--- src/rtl/mp_pkg.sv ---
// mp_pkg: shared constants and types for the multiplier arbiter slice.
//   MP_W        sample width (signed Q1.23)
//   MP_FRAC     fractional bits; the product is renormalised by this shift
//   MP_LATENCY  pipeline depth of the mpemu multiplier core
//   ch_idx_t    channel index, wide enough for the maximum of 8 requesters
//   sample_t    signed Q1.23 sample
//   mul_req_t   operand pair presented to the multiplier
//   frac_mul()  Q1.23 x Q1.23 -> Q1.23, floor rounding, wraps instead of saturating
package mp_pkg;

    localparam int MP_W       = 24;
    localparam int MP_FRAC    = 23;
    localparam int MP_LATENCY = 5;
    localparam int MAX_CH     = 8;
    localparam int CH_W       = $clog2(MAX_CH);

    typedef logic [CH_W-1:0]        ch_idx_t;
    typedef logic signed [MP_W-1:0] sample_t;

    typedef struct packed {
        sample_t a;
        sample_t b;
    } mul_req_t;

    // Full 48-bit product, arithmetic shift down by the fraction width, keep the
    // low 24 bits. -1.0 * -1.0 = +1.0 is not representable and wraps to 0x800000.
    function automatic sample_t frac_mul(input sample_t a, input sample_t b);
        logic signed [2*MP_W-1:0] full;
        full = a * b;
        return sample_t'(full >>> MP_FRAC);
    endfunction

endpackage

--- src/rtl/mpemu.sv ---
// mpemu: pipelined signed Q1.23 fractional multiplier core.
//   clk    clock
//   a, b   operands, sampled every cycle
//   p      frac_mul(a, b), STAGES cycles after the operands were sampled
// The pipeline runs freely with no reset and no enable; whoever owns it must
// qualify the output with its own valid tracking.
module mpemu
    import mp_pkg::*;
#(
    parameter int STAGES = mp_pkg::MP_LATENCY
) (
    input  logic            clk,
    input  logic [MP_W-1:0] a,
    input  logic [MP_W-1:0] b,
    output logic [MP_W-1:0] p
);

    sample_t stage [STAGES];

    always_ff @(posedge clk) begin
        stage[0] <= frac_mul(sample_t'(a), sample_t'(b));
        for (int i = 1; i < STAGES; i++) begin
            stage[i] <= stage[i-1];
        end
    end

    assign p = stage[STAGES-1];

endmodule

--- src/rtl/mp_arbiter.sv ---
// mp_arbiter: time-shares one mpemu multiplier among NUM_CH requesters.
//   clk           clock
//   rst           synchronous active-high reset
//   req_i         per-channel request, held until acked
//   a_i, b_i      per-channel operands, channel n at [24n+23:24n]
//   ack_o         one-hot grant, combinational from req_i and the rr pointer
//   prod_o        shared product output
//   prod_valid_o  one-hot owner of prod_o this cycle
//   busy_o        some issued product has not yet been returned
// A transfer in cycle t returns in cycle t+MP_LATENCY+2: one cycle in the issue
// register, MP_LATENCY in mpemu, one in the output register. A tag line of
// MP_LATENCY+1 entries follows the operands so the channel index exits together
// with its product. NUM_CH must be in 2..8.
module mp_arbiter
    import mp_pkg::*;
#(
    parameter int NUM_CH     = 4,
    parameter int MP_LATENCY = mp_pkg::MP_LATENCY
) (
    input  logic                   clk,
    input  logic                   rst,
    input  logic [NUM_CH-1:0]      req_i,
    input  logic [NUM_CH*MP_W-1:0] a_i,
    input  logic [NUM_CH*MP_W-1:0] b_i,
    output logic [NUM_CH-1:0]      ack_o,
    output logic [MP_W-1:0]        prod_o,
    output logic [NUM_CH-1:0]      prod_valid_o,
    output logic                   busy_o
);

    ch_idx_t  rr_ptr;
    ch_idx_t  ptr_next;
    logic     grant_vld;
    ch_idx_t  grant_ch;
    mul_req_t grant_ops;
    mul_req_t issue_ops;

    // Tag line: entry 0 is aligned with the issue register, entry MP_LATENCY
    // with the mpemu output.
    logic    [MP_LATENCY:0] vld_pipe;
    ch_idx_t                ch_pipe [MP_LATENCY+1];

    logic [MP_W-1:0]   mul_p;
    logic [NUM_CH-1:0] pv_next;

    // Round-robin scan split into two passes over fixed channel indices: the
    // lowest requester at or above rr_ptr wins; otherwise the lowest one below
    // it, which is the wrapped part of the scan.
    always_comb begin
        logic    found_hi;
        logic    found_lo;
        ch_idx_t g_hi;
        ch_idx_t g_lo;
        found_hi = 1'b0;
        found_lo = 1'b0;
        g_hi     = '0;
        g_lo     = '0;
        for (int j = 0; j < NUM_CH; j++) begin
            if (req_i[j] && !rst) begin
                if (j >= int'(rr_ptr)) begin
                    if (!found_hi) begin
                        found_hi = 1'b1;
                        g_hi     = ch_idx_t'(j);
                    end
                end else if (!found_lo) begin
                    found_lo = 1'b1;
                    g_lo     = ch_idx_t'(j);
                end
            end
        end
        grant_vld = found_hi | found_lo;
        grant_ch  = found_hi ? g_hi : g_lo;
    end

    always_comb begin
        ack_o     = '0;
        grant_ops = '0;
        for (int j = 0; j < NUM_CH; j++) begin
            if (grant_vld && grant_ch == ch_idx_t'(j)) begin
                ack_o[j]    = 1'b1;
                grant_ops.a = sample_t'(a_i[j*MP_W +: MP_W]);
                grant_ops.b = sample_t'(b_i[j*MP_W +: MP_W]);
            end
        end
    end

    assign ptr_next = (int'(grant_ch) == NUM_CH - 1) ? '0 : grant_ch + ch_idx_t'(1);

    always_comb begin
        pv_next = '0;
        for (int j = 0; j < NUM_CH; j++) begin
            pv_next[j] = vld_pipe[MP_LATENCY] && (ch_pipe[MP_LATENCY] == ch_idx_t'(j));
        end
    end

    // Control state: pointer, tag valids and output stage are reset so no
    // pulse can escape for a transfer made before reset.
    always_ff @(posedge clk) begin
        if (rst) begin
            rr_ptr       <= '0;
            vld_pipe     <= '0;
            prod_valid_o <= '0;
            prod_o       <= '0;
        end else begin
            if (grant_vld) begin
                rr_ptr <= ptr_next;
            end
            vld_pipe     <= {vld_pipe[MP_LATENCY-1:0], grant_vld};
            prod_valid_o <= pv_next;
            prod_o       <= mul_p;
        end
    end

    // Datapath without reset: stale operands and indices are masked by the
    // valid bits. Issue registers hold when nothing is granted.
    always_ff @(posedge clk) begin
        if (grant_vld) begin
            issue_ops <= grant_ops;
        end
        ch_pipe[0] <= grant_ch;
        for (int i = 1; i <= MP_LATENCY; i++) begin
            ch_pipe[i] <= ch_pipe[i-1];
        end
    end

    mpemu #(
        .STAGES (MP_LATENCY)
    ) u_mpemu (
        .clk (clk),
        .a   (issue_ops.a),
        .b   (issue_ops.b),
        .p   (mul_p)
    );

    assign busy_o = (|vld_pipe) | (|prod_valid_o);

endmodule

--- config.mk ---
export PLATFORM = asap7
export DESIGN_NAME = mp_arbiter
export DESIGN_NICKNAME = d
export VERILOG_FILES = /design/src/rtl/mp_pkg.sv /design/src/rtl/mpemu.sv /design/src/rtl/mp_arbiter.sv
export SDC_FILE = /design/constraint.sdc
export NUM_CORES = 2
export LEC_CHECK = 0
export BUFFER_PORTS_ARGS = -buffer_cell BUFx2_ASAP7_75t_R
export CAP_MARGIN = 0
export CORE_AREA = 1 1 25.5 30.6
export CORNER = WC
export CTS_CLUSTER_DIAMETER = 20
export DETAILED_ROUTE_END_ITERATION = 6
export DIE_AREA = 0 0 26.5 31.6
export GPL_ROUTABILITY_DRIVEN = 0
export HOLD_SLACK_MARGIN = 5.0
export PLACE_DENSITY = 0.81
export SLEW_MARGIN = 10
export SYNTH_ARGS = -nofsm -noshare
export SYNTH_HDL_FRONTEND = slang
export SYNTH_HIERARCHICAL = 1
export SYNTH_MINIMUM_KEEP_SIZE = 0
export SYNTH_SLANG_ARGS = --single-unit
--- constraint.sdc ---
# times in ps, capacitances in fF
create_clock -name clk -period 1410 [get_ports clk]
set_clock_uncertainty 15 [all_clocks]
set_input_delay 282 -clock clk [delete_from_list [all_inputs] [get_ports clk]]
set_output_delay 282 -clock clk [all_outputs]
set_load 0.5 [all_outputs]
==> results.yml <==
run_status:
  status: "finished, violations left"
  violations: "setup timing"
timing:
  hold_viol: 0
  rsz0062_at_grt: "yes"
  slew_headroom: 0.186
  worst_slack_ps: -16.2
  report.final.setup_viol: 3
  setup_tns_ps: -41.0
  drv_slew: 0
  worst_pin_slew_ps: 261
  max_freq_ghz: 0.701
  fin_crit_ps: 1426
  finalCritPeriodShare: 1.01
global_routing:
  track_usage: 0.118
  grt_max_degree: 51
  grt_first_pass_wirelength_um: 13000
  grt_pass1_vias: 26300
  grt_remaining_overflow: 0
setup_path:
  max_stage_delay_ps: 104
  crit_slowest_cell: "FAx1"
  start_kind: "register"
  path_max_fanout: 16
  worst-path-buf-inv: 8
  crit_arrival_ps: 1511
  cp_top_family: "adder cells"
  worst_setup_path_end_kind: "register"
  required_ps: 1495
  crit_type: "register to register"
min_path:
  hold_path_class: "register to register"
finish:
  layout.nets: 4639
  drive_above_1_share: 0.403
  fin_cells: 4114
  antenna_cells: 0
  mostFrequentLayoutCells: "INVx1, AND2x2, FAx1"
  area_delta_synth_final_pct: 9.43
  final_area_um2: 436
  fill_cells: 3407
  layout_commonest_cell: "INVx1"
  postLayoutCoreUtil: 0.606
clocking:
  cts_tree: "built"
  cts_buffers: 14
  h-tree-depth: 1
  hold_buffers: 0
  clk_latency_ps: 121
  cts_sinks: 216
  root_buffer: "BUFx8"
  clkTransAtPathRegs_ps: 22
  cts_max_path_buffers: 3
floorplanning:
  dieHeight_um: 31.6
  die-width_um: 26.5
  initial_utilization: 0.554
  core_area_um2: 720
  die_area_um2: 837
  top_level_ports: 231
  row_count: 109
synthesis:
  ys_ff_latch: 216
  synth_cell_types: 44
  synthCells: 3571
  synth-seq-area-share: 0.158
  synth_area_um2: 399
  syn_avg_cell_area_um2: 0.112
  async_flop_share: 0
  synthFlopType: "DFFHQNx1"
  synthesis.nets: 4321
  yosysWarningCount: 34
placed_design:
  place_hpwl_um: 6910
  io_buffer_count: 230
  placed_area_um2: 422
  dpl.cell_count: 4010
route:
  first_iter_violations: 706
  viasPerCell: 6.58
  remaining_drc_errors: 0
  vias: 27100
  first_pass_iters: 5
  wl_um: 7950
  postRouteAntennaNets: 0
  wire_per_inst_um: 1.93
flow_run:
  maxCapViolations: 0
synthesized netlist by cell type, drive strengths merged (16+ instances only):
master	count	area share
AO21	40	0.0088
OR2	39	0.0086
OA21	25	0.0064
BUF	191	0.037
OAI21	19	0.0056
NAND2	71	0.016
FA	552	0.28
OR3	19	0.0042
NOR2	102	0.023
DFFHQN	216	0.16
INV	1153	0.13
OA22	49	0.018
AO221	50	0.018
XNOR2	116	0.047
AND4	16	0.0042
AO32	52	0.015
AND3	40	0.0088
MAJ	72	0.024
AND2	598	0.13
XOR2	100	0.040
layout make-up:
class	instances	area, um2	area share
inverter	1153	51.0	0.117
clock inverter	3	0.496	0.00114
tap	218	6.36	0.0146
sequential	216	63.0	0.144
clock buffer	20	4.87	0.0112
timing repair buffer	493	39.6	0.0908
multi-input combinational	2011	271	0.621
per-layer routing:
layer | vias up | routed length [um] | track usage
M4 | 162 | 1240 | 0.0409
M5 | 4 | 195 | 0.0189
M7 | - | 0 | 0
M2 | 15000 | 2290 | 0.258
M1 | 9654 | - | -
M6 | 0 | 3 | 0
M3 | 2203 | 4210 | 0.256
cell families after synthesis:
| logic type | share of synthesized area |
|---|---|
| AOI/OAI and AO/OA | 0.0835 |
| xor gates and xnor gates | 0.0872 |
| adders and majority gates | 0.306 |
| buffers and inverters | 0.164 |
| DFF | 0.158 |
| and+or+nand+nor | 0.201 |
per-stage QoR:
step / setup slack (ps) / hold slack (ps)
after floorplan: -20.6 / 47.6
after detailed placement: -57.6 / 48.0
after CTS: 0.150 / 41.1
final: -16.2 / 41.1
after global routing: -69.1 / 42.2
after global placement: -45.7 / 47.6
worst register-to-register path: cells and delay by family (launching register included):
family / cells / stage delay [ps]
buf+inv: 8 / 260
compound gates: 5 / 183
xor+xnor: 2 / 106
flops: 1 / 75
simple gates: 5 / 186
fa+ha+maj: 8 / 582
flip-flops by register name, indices dropped and copies added (netlist names):
| register | count |
|---|---|
| u_mpemu/stage | 120 |
| vld_pipe | 6 |
| prod_valid_o | 4 |
| issue_ops | 48 |
| rr_ptr | 2 |
| prod_o | 24 |
| ch_pipe | 12 |
worst paths after layout:
| check | from | endpoint | slack (ps) | cells after the start |
|---|---|---|---|---|
| max | issue_ops[39]$_DFFE_PP_ | u_mpemu/stage[0][17]$_DFF_P_ | -16 | 28 |
| min | u_mpemu/stage[0][89]$_DFF_P_ | u_mpemu/stage[0][113]$_DFF_P_ | 41 | 1 |
| max reg2reg | issue_ops[39]$_DFFE_PP_ | u_mpemu/stage[0][17]$_DFF_P_ | -16 | 28 |
| min reg2reg | u_mpemu/stage[0][89]$_DFF_P_ | u_mpemu/stage[0][113]$_DFF_P_ | 41 | 1 |
timing repair:
action                     in CTS  in global routing
gates resized for setup        40                 46
setup buffers                  34                 48
pin swaps                      34                 93
gates cloned                    2                  0
setup endpoints to repair      13                 22
Power is left out: the tool's default activity adds up to more than one toggle a clock period on the data nets, which glitch-free logic cannot reach.
